--- config.mk ---
export PLATFORM = asap7
export DESIGN_NAME = lr_shift_deser
export DESIGN_NICKNAME = d
export VERILOG_FILES = /design/src/rtl/lr_shift_deser.sv
export SDC_FILE = /design/constraint.sdc
export NUM_CORES = 1
export LEC_CHECK = 0
export ABC_AREA = 1
export BUFFER_PORTS_ARGS = -buffer_cell BUFx4_ASAP7_75t_R
export CORE_UTILIZATION = 45
export CORNER = BC
export CTS_BUF_LIST = BUFx2_ASAP7_75t_R BUFx4_ASAP7_75t_R BUFx8_ASAP7_75t_R
export DETAILED_ROUTE_END_ITERATION = 6
export PLACE_DENSITY_LB_ADDON = 0.3
export SYNTH_ARGS = -nofsm -noshare
export SYNTH_HDL_FRONTEND = slang
export SYNTH_SLANG_ARGS = --single-unit
--- constraint.sdc ---
# times in ps, capacitances in fF
create_clock -name clk -period 390 [get_ports clk]
set_input_delay 78 -clock clk [delete_from_list [all_inputs] [get_ports clk]]
set_output_delay 78 -clock clk [all_outputs]
set_load 10 [all_outputs]
--- src/rtl/lr_shift_deser.sv ---
// LR shift-register serial receiver with valid/ready output buffer.
// Optional parity check enabled by defining PARITY_CHECK_EN.
module lr_shift_deser #(
  parameter int unsigned W = 8
) (
  input  logic         clk,
  input  logic         rst,
  input  logic         Start,
  input  logic         Dir,
  input  logic         Si,
  input  logic         Sv,
  input  logic         Ready,
  output logic [W-1:0] Out,
  output logic         Valid,
  output logic         Busy,
  output logic         Overrun,
  output logic         Perr
);

  localparam int unsigned CW = $clog2(W + 1);
`ifdef PARITY_CHECK_EN
  localparam logic [CW-1:0] LAST = CW'(W);
`else
  localparam logic [CW-1:0] LAST = CW'(W - 1);
`endif

  typedef enum logic {
    IDLE,
    RECV
  } state_t;

  state_t        r_state;
  state_t        w_state_nxt;
  logic [CW-1:0] r_cnt;
  logic          r_dir;
  logic [W-1:0]  r_sh;
  logic [W-1:0]  r_out;
  logic          r_valid;
  logic          r_overrun;
  logic          r_perr;

  logic          w_sample;
  logic          w_done;
  logic [W-1:0]  w_shifted;
  logic [W-1:0]  w_word;
  logic          w_perr;
  logic          w_load;

  // Start always wins over a sampled bit, so a completing bit in a Start cycle is discarded.
  assign w_sample  = (r_state == RECV) && Sv && !Start;
  assign w_done    = w_sample && (r_cnt == LAST);
  assign w_shifted = r_dir ? {r_sh[W-2:0], Si} : {Si, r_sh[W-1:1]};
  assign w_load    = w_done && (!r_valid || Ready);

`ifdef PARITY_CHECK_EN
  // The parity bit arrives last and is never shifted into the data register.
  assign w_word = r_sh;
  assign w_perr = (^r_sh) ^ Si;
`else
  assign w_word = w_shifted;
  assign w_perr = 1'b0;
`endif

  always_comb begin
    w_state_nxt = r_state;
    case (r_state)
      IDLE: if (Start) w_state_nxt = RECV;
      RECV: begin
        if (Start)       w_state_nxt = RECV;
        else if (w_done) w_state_nxt = IDLE;
      end
      default: w_state_nxt = IDLE;
    endcase
  end

  always_ff @(posedge clk) begin
    if (rst) begin
      r_state   <= IDLE;
      r_cnt     <= '0;
      r_dir     <= 1'b0;
      r_sh      <= '0;
      r_out     <= '0;
      r_valid   <= 1'b0;
      r_overrun <= 1'b0;
      r_perr    <= 1'b0;
    end else begin
      r_state <= w_state_nxt;

      if (Start) begin
        r_cnt <= '0;
        r_dir <= Dir;
        r_sh  <= '0;
      end else if (w_sample) begin
        r_cnt <= r_cnt + 1'b1;
`ifdef PARITY_CHECK_EN
        if (r_cnt != LAST) r_sh <= w_shifted;
`else
        r_sh <= w_shifted;
`endif
      end

      if (w_load) begin
        r_out   <= w_word;
        r_perr  <= w_perr;
        r_valid <= 1'b1;
      end else if (r_valid && Ready) begin
        r_valid <= 1'b0;
      end

      if (Start)
        r_overrun <= 1'b0;
      else if (w_done && r_valid && !Ready)
        r_overrun <= 1'b1;
    end
  end

  assign Out     = r_out;
  assign Valid   = r_valid;
  assign Busy    = (r_state == RECV);
  assign Overrun = r_overrun;
`ifdef PARITY_CHECK_EN
  assign Perr    = r_perr;
`else
  assign Perr    = 1'b0;
`endif

endmodule

== Word-level counts from Yosys, hierarchy flattened ==
Index checks and enable logic that the tools add are counted.

* Logic and storage cells: 30
* Bits in registers: 24
* Input bits: 7

* Bitwise gates (word level): 1
* Reduce and logical (&&, ||, !) cells: 13
* Muxes and demuxes: 7
* Add/sub/neg operators: 1
* Equal/unequal tests: 1

{| class="wikitable"
|+ Operators with widths
! cell !! count
|-
| 8-bit 2-to-1 mux || 1
|-
| 1-bit logical AND || 7
|-
| 1-bit 2-to-1 mux || 5
|-
| 4-bit by 1-bit adder with 4-bit output (second input constant) || 1
|-
| 4-bit by 3-bit equality test with 1-bit output (second input constant) || 1
|-
| 1-bit zero test || 3
|-
| 1-bit case mux with 2 select lines || 1
|-
| 2-bit nonzero test || 1
|-
| 2-bit OR reduction || 1
|-
| 1-bit logical OR || 1
|-
| 1-bit NOT || 1
|}

== Depth between registers and ports, before layout ==
Gate-level depths: netlist (run 1).

* Depth in word-level cells: 6
* Mapped depth: 6

== Least setup slack after synthesis (run 1) ==
OpenSTA, ideal clock, no wires.

* Kind: input port to flip-flop
* Start: input Start
* End: register r_sh[0]
* Data arrival time: 163.3 ps
* Library setup time: 15.1 ps
* Path slack: 211.7 ps
* Cell stages on the path: 5
* Path through: INVx1 > NAND3x2 > BUFx2 > AOI21x1 > OA21x2

* Longest elaborated chain between the ends: 2
* Elaborated cells on any way between the ends: 3

{| class="wikitable"
|+ RTL lines
! what !! RTL line !! text
|-
| start, declared || 8 || <nowiki>input logic Start,</nowiki>
|-
| 1-bit zero test || 50 || <nowiki>assign w_sample = (r_state == RECV) && Sv && !Start;</nowiki>
|-
| 1-bit logical AND || 50 ||
|-
| end signal, assigned || 98 || <nowiki>r_sh <= w_shifted;</nowiki>
|-
| end, declared || 36 || <nowiki>logic [W-1:0] r_sh;</nowiki>
|}

Parallel ways exist; a longest one is shown, timed or not.
A chain may end at the register's enable or synchronous reset.

== Final worst setup path (run 1) ==
* Start: register r_state (netlist: Busy)
* End: output Busy

{| class="wikitable"
|+ RTL lines
! what !! RTL line !! text
|-
| start, declared || 32 || <nowiki>state_t r_state;</nowiki>
|-
| start signal, assigned || 87 || <nowiki>r_state <= w_state_nxt;</nowiki>
|-
| end, declared || 15 || <nowiki>output logic Busy,</nowiki>
|}

No word-level cell between the ends.

==> metrics.md, run 1 <==
| Metric | Value |
|---|---|
| Later-pin clock latency in the skew report | `approximately 37 ps` |
| Routed wire per std cell | `1.371 µm` |
| H-tree Lvls | `1` |
| FP Rows | `23` |
| Antenna Violating Nets Remaining | `0` |
| Vias in the first global route | `roughly 1100` |
| Power Dens Cells | `between 7000 and 8000 nW/µm²` |
| CTS Buf Count | `3` |
| Crit-path max FO | `3` |
| Yosys warning count | `1` |
| Setup violators final | `0` |
| WP data required | `~310 ps` |
| Post-CTS setup buffers | `0` |
| Max_cap viols | `0` |
| Synth async-reset ratio | `0` |
| Max-slew headroom | `0.6579` |
| Xor and xnor area share after synthesis | `0` |
| Area delta synth->final | `16.43%` |
| Fin Setup TNS | `0 ps` |
| Maximum vdd drop | `slightly above 0.002 V` |
| Register area share after synthesis | `0.3828` |
| Core area | `around 40 µm²` |
| Crit path launch | `Busy` |
| Antenna Cells | `0` |
| Ports | `19` |
| Yosys cell types | `20` |
| Yosys top cell by area | `DFFHQNx1` |
| Clk pin slew, worst setup/hold paths | `about 32 ps` |
| Leak | `~13 nW` |
| CTS Buffer Depth | `2` |
| Clock skew | `around 3.6 ps` |
| Die extent in x | `8.374 µm` |
| Syn Area/Cell | `roughly 0.13 µm²` |
| Total GRT Usage | `0.05550` |
| Initial DRC count | `12` |
| Vias per inst | `between 5 and 6` |
| CTS Root Cell | `BUFx2` |
| CTS Hold Bufs | `0` |
| Mapped Cells | `140` |
| Startpoint Class | `flip-flop` |
| Hold crit path type | `reg2reg` |
| Area share of the leading cell type in the synthesized netlist | `0.3828` |
| Hold Path Depth | `1` |
| Clock sinks | `24` |
| Grt ovf | `0` |
| Placer Congestion | `0.4585` |
| Final number of hold-violating endpoints | `0` |
| First drt pass iteration count | `2` |
| Reg2reg path depth | `6` |
| Detailed-route via count | `1141` |
| Final Cycle Share | `0.5388` |
| Setup crit end kind | `output pin` |
| CP Data Arrival Time | `132 ps` |
| Initial Utilization | `0.4660` |
| Simple-gate share of the synthesized area | `0.2592` |
| FF-to-FF Start | `Busy` |
| Final nets | `about 160` |
| I/O Buffers | `17` |
| FILL cells | `206` |
| Final Max Slew Viols | `0` |
| Worst-margin pin slew | `109.5 ps` |
| Number of gates resized after cts | `0` |
| Status | `finished clean` |
| Die Height | `about 8.4 µm` |
| Minimum clock period | `about 210 ps` |
| Compound-Gate Fraction of Synth Area | `0.2767` |
| Dpl hpwl | `224.5 µm` |
| Highest Clock Rate | `4759 MHz` |
| Main combinational cell family by area after synthesis | `compound AO/OA/AOI/OAI gates` |
| CTS tree | `done` |
| First-pass GRT wire length | `just under 500 µm` |
| Synth Cell Area | `18.28 µm²` |
| Min-delay src | `r_cnt[1]` |
| Adder and majority cell fraction of the synthesized area | `0` |
| FF+latch count, synth | `24` |
| Hold WS | `a little over 40 ps` |
| Crit Path Category | `reg2out` |
| Largest net degree at the start of global routing | `18` |
| Number of remaining DRC errors | `0` |
| Top FF cell, synth | `DFFHQNx1` |
| Share of layout cells above drive strength 1 | `0.3013` |
| DIE AREA | `around 70 µm²` |
| Cells taking the most area after synthesis | `DFFHQNx1 38%, AOI21x1 7.7%, OA21x2 7.3%, NAND3x1 7.0%, NAND2x1 6.7%` |
| Final WL | `around 280 µm` |
| Synthesized Nets | `~150` |
| Unrepaired setup endpoints after global routing | `no` |
[cells in the final DEF (no fill, tap or decap), drive strengths merged]
master and instances:
AND3 2, AO21 6, AOI21 12, AOI211 1
BUF 20, DFFHQN 24, INV 24, NAND2 16
NAND3 9, NOR2 13, NOR3 1, OA21 13
OA211 5, OAI21 9, TIELO 1
[layer usage]
layer | track usage | vias up | wire length (µm)
M1 | - | 484 | -
M2 | 0.1181 | 603 | 110
M6 | 0 | 0 | 0
M5 | 0.01906 | 0 | 12
M7 | 0 | - | 0
M3 | 0.1165 | 39 | 139
M4 | 0.01573 | 15 | 15
[synth_stat cells (2+ instances only)]
| cell type | count |
|---|---|
| DFFHQNx1 | 24 |
| INVx1 | 21 |
| NAND2x1 | 14 |
| OA21x2 | 13 |
| AOI21x1 | 12 |
| NOR2x1 | 10 |
| OAI21x1 | 9 |
| NAND3x1 | 8 |
| AO21x1 | 6 |
| BUFx2 | 5 |
| OA211x2 | 5 |
| NOR2x2 | 3 |
| AND3x1 | 2 |
| NAND2x2 | 2 |
[flip-flops by register name, indices dropped and copies added, names as in the netlist]
register	count
Out	8
r_sh	8
r_cnt	4
Busy	1
Overrun	1
Valid	1
r_dir	1
[final cells by class]
type,count,area (µm²),area share
inverters,23,1.079,0.05068
flip-flops and latches,24,6.998,0.3288
clock buffers,3,0.2187,0.01027
clock inverters,1,0.07290,0.003425
tie cells,1,0.04374,0.002055
repair buffers,17,1.735,0.08151
multi-input cells,87,9.798,0.4603
well taps,46,1.341,0.06301
[power breakdown]
part / internal (W) / total (W) / switching [W]
clock network: 0.0000121 / 0.0000417 / 0.0000297
logic: 0.00000705 / 0.0000178 / 0.0000107
registers: 0.0000938 / 0.0000968 / 0.00000292
[worst paths after layout]
path / end / slack, ps
worst max-delay path: Busy / 180
worst min-delay path: r_cnt[1] / 41
worst max register to register: Out[6] / 220
worst min register to register: r_cnt[1] / 41
[cells by family (layout without fill, tap and decap cells)]
| family | count (synthesis) | in the layout |
|---|---|---|
| AND/OR/NAND/NOR | 41 | 41 |
| flip-flops | 24 | 24 |
| other | 1 | 1 |
| buffers and inverters | 28 | 44 |
| AO/OA/AOI/OAI | 46 | 46 |
[critical path, stage by stage, from the launching register on]
cell and delay [ps]:
DFFHQNx1 53, INVx5 13, BUFx4 27
[stage by stage]
stage	instances	cell area [µm²]	utilization	setup slack [ps]	power (W)
finish	202	21.29	0.5425	179.9	0.0001562
global route	202	21.29	0.5425	175.3	0.0001609
CTS	202	21.29	0.5425	179.5	0.0001575
detailed placement	198	21.00	0.5351	165.3	0.0001182
global placement	198	21.00	0.5351	168.8	0.0001180
floorplan	140	18.28	-	211.7	0.0001144
(Power assumes the default switching activity.)
==> run 2: changes to the inputs <==
clock period = 200 ps   (was 390 ps; I/O delays follow)
==> run 2 against run 1 <==
Compared with the run above: clock skew shrank 0.18 ps; sequential share of layout area fell by 0.55 points; worst setup slack worse by 150 ps; non-clock buffer count grew 3; combinational power grew 120%; hold slack lost 20 ps; global-route usage is 0.14 points higher; final cell count up 1.5%; register-to-register slack worse by 180 ps; utilization grew 0.93 points.
==> metrics.md, run 2 (synthesis results as in run 1) <==
| Metric | Value |
|---|---|
| CTS tree | `done` |
| Crit Path Category | `reg2out` |
| Crit path launch | `Busy` |
| Worst-margin pin slew | `between 40 and 50 ps` |
| Commonest non-fill, non-tap cells in the layout | `24 x DFFHQNx1, 21 x INVx1, 17 x BUFx4` |
| Reg2reg path depth | `6` |
| Clock sinks | `24` |
| Initial DRC count | `20` |
| DIE AREA | `70.12 µm²` |
| Placed Cells | `201` |
| Hold crit path type | `in2reg` |
| Die Height | `roughly 8.4 µm` |
| First drt pass iteration count | `2` |
| CTS Root Cell | `BUFx2` |
| I/O Buffers | `17` |
| Final number of hold-violating endpoints | `0` |
| Detailed-route via count | `1178` |
| Highest Clock Rate | `approximately 6000 MHz` |
| FF-to-FF setup slack | `37 ps` |
| Antenna Violating Nets Remaining | `0` |
| Share of layout cells above drive strength 1 | `0.3145` |
| Hold Crit Endpoint | `Out[0]` |
| Post-CTS setup buffers | `0` |
| Clock skew | `roughly 3.4 ps` |
| Grt ovf | `0` |
| Power Dens Cells | `between 10000 and 15000 nW/µm²` |
| Clk pin slew, worst setup/hold paths | `roughly 30 ps` |
| CTS Buffer Depth | `2` |
| Dpl hpwl | `between 200 and 250 µm` |
| Leak | `about 13 nW` |
| Min-delay src | `rst` |
| CTS Buf Count | `3` |
| Final Max Slew Viols | `0` |
| Vias in the first global route | `1232` |
| Area delta synth->final | `18.42%` |
| Antenna Cells | `0` |
| Worst flop-to-flop path endpoint | `Out[7]` |
| Max_cap viols | `0` |
| CP Data Arrival Time | `around 130 ps` |
| WP data required | `between 150 and 200 ps` |
| Final WL | `about 290 µm` |
| Final Cycle Share | `0.8496` |
| Most common cell after layout, fill and taps aside | `DFFHQNx1` |
| Die extent in x | `8.374 µm` |
| Max-slew headroom | `0.8459` |
| Routed wire per std cell | `~1.4 µm` |
| Final nets | `around 170` |
| Number of remaining DRC errors | `0` |
| Core area | `39.23 µm²` |
| Ports | `19` |
| Total GRT Usage | `0.05694` |
| Vias per inst | `5.746` |
| Later-pin clock latency in the skew report | `roughly 36 ps` |
| Hold Path Depth | `2` |
| Number of gates resized after cts | `0` |
| Initial Utilization | `0.4660` |
| Setup crit end kind | `output pin` |
| FP Rows | `23` |
| Non-filler cells, final | `205` |
| FF-to-FF Start | `Busy` |
| Placer Congestion | `about 0.47` |
| H-tree Lvls | `1` |
| First-pass GRT wire length | `509 µm` |
| Startpoint Class | `flip-flop` |
| Unrepaired setup endpoints after global routing | `no` |
| Minimum clock period | `about 170 ps` |
| Largest net degree at the start of global routing | `18` |
| Maximum vdd drop | `between 0.004 and 0.005 V` |
| Crit-path max FO | `3` |
| Fin Setup TNS | `0 ps` |
| CTS Hold Bufs | `0` |
| Setup violators final | `0` |
| Status | `finished clean` |
-- run 2: layout make-up --
class                   count  area (µm²)
repair buffers             20       1.997
inverters                  23       1.079
tie cells                   1     0.04374
flip-flops and latches     24       6.998
clock buffers               4      0.3937
well taps                  46       1.341
fillers                   213       17.58
multi-input cells          87       9.798
-- run 2: critical path, cell delays in order, from the launching register on --
cell and delay (ps):
DFFHQNx1 52, INVx5 13, BUFx4 27
-- run 2: report_power, final --
| group | total (W) | switching (W) | internal, W |
|---|---|---|---|
| Clock | 0.0000974 | 0.0000543 | 0.0000430 |
| Sequential | 0.000186 | 0.00000267 | 0.000183 |
| Combinational | 0.0000394 | 0.0000244 | 0.0000150 |
-- run 2: stage by stage --
step	util	worst slack (ps)	hold slack [ps]	power, W	cell area [µm²]
after floorplan	-	38.43	38.00	0.0002230	18.28
after global placement	0.5418	37.43	38.80	0.0002318	21.26
after detailed placement	0.5418	35.94	39.24	0.0002321	21.26
after CTS	0.5518	29.44	19.70	0.0003241	21.65
after global routing	0.5518	25.92	19.72	0.0003311	21.65
final	0.5518	30.07	20.69	0.0003223	21.65
-- run 2: per-layer routing --
layer	wire [µm]	GRT usage
M7	0	0
M6	0	0
M5	14	0.02351
M4	16	0.01694
M3	141	0.1198
M2	113	0.1170
-- run 2: worst max path at each step --
stage	endpoint	slack (ps)
after floorplan	Overrun	38
after global placement	r_cnt[2]	37
after detailed placement	r_cnt[2]	36
after CTS	Busy	29
after global routing	Busy	26
final	Busy	30
==> run 3: changes to the inputs <==
ABC_AREA = 0   (was 1)
clock period = 140 ps   (was 200 ps; I/O delays follow)
==> run 3 against run 2 <==
Compared with the run above: the run now ends with negative setup slack unresolved; design area is 10% higher; combinational power grew 110%; clock power increased by 24%; critical endpoint unchanged; largest power group unchanged.
==> metrics.md, run 3 <==
| Metric | Value |
|---|---|
| Status | `finished, violations left` |
| Failing checks | `negative setup slack` |
| Yosys warning count | `1` |
| Unrepaired setup endpoints after global routing | `yes` |
| Cells taking the most area after synthesis | `DFFHQNx1 41%, OA211x2 7.5%, NOR2x1 5.1%, AND5x1 4.8%, INVx1 4.6%` |
| Switching pwr | `about 0.00013 W` |
| Yosys cell types | `27` |
| Placed Cells | `between 200 and 250` |
| Most common cell after layout, fill and taps aside | `BUFx3` |
| Maximum vdd drop | `0.006205 V` |
| Placer Congestion | `around 0.49` |
| Clock sinks | `24` |
| Delay-heaviest family, CP | `flip-flops` |
| Top FF cell, synth | `DFFHQNx1` |
| Clock power share | `0.259` |
| FP Rows | `22` |
| Clk pin slew, worst setup/hold paths | `~34 ps` |
| Antenna Violating Nets Remaining | `0` |
| FILL cells | `between 150 and 200` |
| CTS Root Cell | `BUFx2` |
| Mapped Cells | `131` |
| Area share of the leading cell type in the synthesized netlist | `0.4110` |
| CTS tree | `done` |
| I/O Buffers | `17` |
| Synthesized Nets | `~140` |
| Register area share after synthesis | `0.4110` |
| Area delta synth->final | `40.33%` |
| Vias in the first global route | `around 1200` |
| Total GRT Usage | `0.06335` |
| Max-slew headroom | `0.8192` |
| Initial Utilization | `0.4698` |
| Clock skew | `between 4 and 5 ps` |
| Top cells by count, synth | `24 x DFFHQNx1, 18 x INVx1, 11 x OA211x2` |
| FF+latch count, synth | `24` |
| Commonest non-fill, non-tap cells in the layout | `29 x BUFx3, 23 x DFFHQNx1, 16 x INVx1` |
| H-tree Lvls | `1` |
| Die Height | `roughly 8.2 µm` |
| Grt ovf | `0` |
| Number of remaining DRC errors | `0` |
| CTS Buffer Depth | `2` |
| Die extent in x | `roughly 8 µm` |
| Routed wire per std cell | `1.514 µm` |
| CTS Buf Count | `3` |
| Final number of hold-violating endpoints | `0` |
| CP Data Arrival Time | `125 ps` |
| Sw Ratio | `0.2780` |
| Total power | `roughly 0.00047 W` |
| Initial DRC count | `19` |
| Detailed-route via count | `~1300` |
| Leak | `about 19 nW` |
| First drt pass iteration count | `2` |
| WP data required | `approximately 110 ps` |
| Yosys top cell by area | `DFFHQNx1` |
| Syn Area/Cell | `roughly 0.13 µm²` |
| Hold crit path type | `in2reg` |
| Startpoint Class | `flip-flop` |
| Comb power frac | `0.175` |
| Dpl hpwl | `~230 µm` |
| Vias per inst | `roughly 6` |
| Critical path, cell by cell | `INVx3 -> BUFx6f -> BUFx12f` |
| Bufs and invs on worst path | `3` |
| Crit Path Category | `reg2out` |
| Final WL | `around 340 µm` |
| Core area | `around 36 µm²` |
| DIE AREA | `66.44 µm²` |
| Max stage delay on crit path | `48 ps` |
| Setup violators final | `18` |
| Ports | `19` |
| Crit-path max FO | `3` |
| Power Dens Cells | `between 15000 and 20000 nW/µm²` |
| Final nets | `~190` |
| Sequential power share | `0.567` |
| Pint | `0.0003389 W` |
| Worst-margin pin slew | `just under 60 ps` |
| Final Max Slew Viols | `0` |
| Antenna Cells | `0` |
| Highest Clock Rate | `around 6500 MHz` |
| CTS Hold Bufs | `0` |
| Later-pin clock latency in the skew report | `roughly 38 ps` |
| Minimum clock period | `roughly 150 ps` |
| Final Cycle Share | `1.092` |
| Max_cap viols | `0` |
| Share of layout cells above drive strength 1 | `0.5674` |
| Critical-path top delay cell | `DFFHQNx1` |
| Count leader, synth | `DFFHQNx1` |
| First-pass GRT wire length | `533 µm` |
| Setup crit end kind | `output pin` |
| Synth Cell Area | `between 15 and 20 µm²` |
| Synth async-reset ratio | `0` |
| Non-filler cells, final | `222` |
| Setup WS post-layout | `-12.83 ps` |
| Largest net degree at the start of global routing | `15` |
## run 3: final cells by class
| class | count | area [µm²] | share of cell area |
|---|---|---|---|
| multi-input cells | 79 | 8.806 | 0.3685 |
| flip-flops and latches | 24 | 7.013 | 0.2935 |
| repair buffers | 51 | 5.570 | 0.2331 |
| well taps | 44 | 1.283 | 0.05369 |
| inverters | 19 | 0.8894 | 0.03722 |
| clock buffers | 3 | 0.2187 | 0.009152 |
| clock inverters | 1 | 0.07290 | 0.003051 |
| tie cells | 1 | 0.04374 | 0.001830 |
## run 3: cell families (layout without fill, tap and decap cells)
kind of cell | count (synthesis) | in the layout | share of synthesized area
XOR/XNOR | 3 | 3 | 0.02825
buffers and inverters | 28 | 74 | 0.1019
other | 1 | 1 | 0.002568
flip-flops | 24 | 24 | 0.4110
AO/OA/AOI/OAI | 34 | 34 | 0.2209
AND/OR/NAND/NOR | 41 | 42 | 0.2354
## run 3: repair_timing
item | in CTS | in global routing
setup buffers | 10 | 3
setup endpoints to repair | 29 | 33
pin swaps | 6 | 10
resized for setup | 18 | 18
cloned | 1 | 1
## run 3: power groups by stage
stage               Combinational [W]  Clock [W]  Sequential (W)
detailed placement          0.0000670          0        0.000276
global route                0.0000849   0.000128        0.000266
floorplan                   0.0000473          0        0.000275
finish                      0.0000820   0.000121        0.000266
CTS                         0.0000746   0.000121        0.000266
global placement            0.0000663          0        0.000276
## run 3: path summary, 6_finish.rpt
path	startpoint	endpoint	slack, ps	cells after the start
setup reg to reg	r_dir	Out[2]	-9	5
setup / recovery	Busy	Busy	-13	3
hold / removal	rst	Valid	16	3
hold reg to reg	Overrun	Overrun	50	2
## run 3: worst min-delay path, cell delays in order
cell and delay, ps:
BUFx4 16, BUFx3 17, AOI21x1 7
## run 3: stage by stage
stage | hold WS, ps | TNS, ps | setup slack [ps] | utilization | instance area, µm²
after CTS | 16.77 | -153.1 | -12.01 | 0.6319 | 22.91
final | 16.32 | -107.1 | -12.83 | 0.6593 | 23.90
after global placement | 46.15 | -240.0 | -15.23 | 0.5849 | 21.20
after floorplan | 36.44 | -372.7 | -36.61 | - | 17.12
after detailed placement | 46.31 | -248.7 | -16.03 | 0.5849 | 21.20
after global routing | 16.71 | -182.9 | -17.50 | 0.6593 | 23.90
## run 3: layer usage
metal  GRT usage  routed length, µm  vias to the layer above
M6             0                  0                        0
M2        0.1335                128                      696
M1             -                  -                      535
M3        0.1305                166                       69
M4       0.02167                 31                       15
M5       0.02274                 10                        0
M7             0                  0                        -
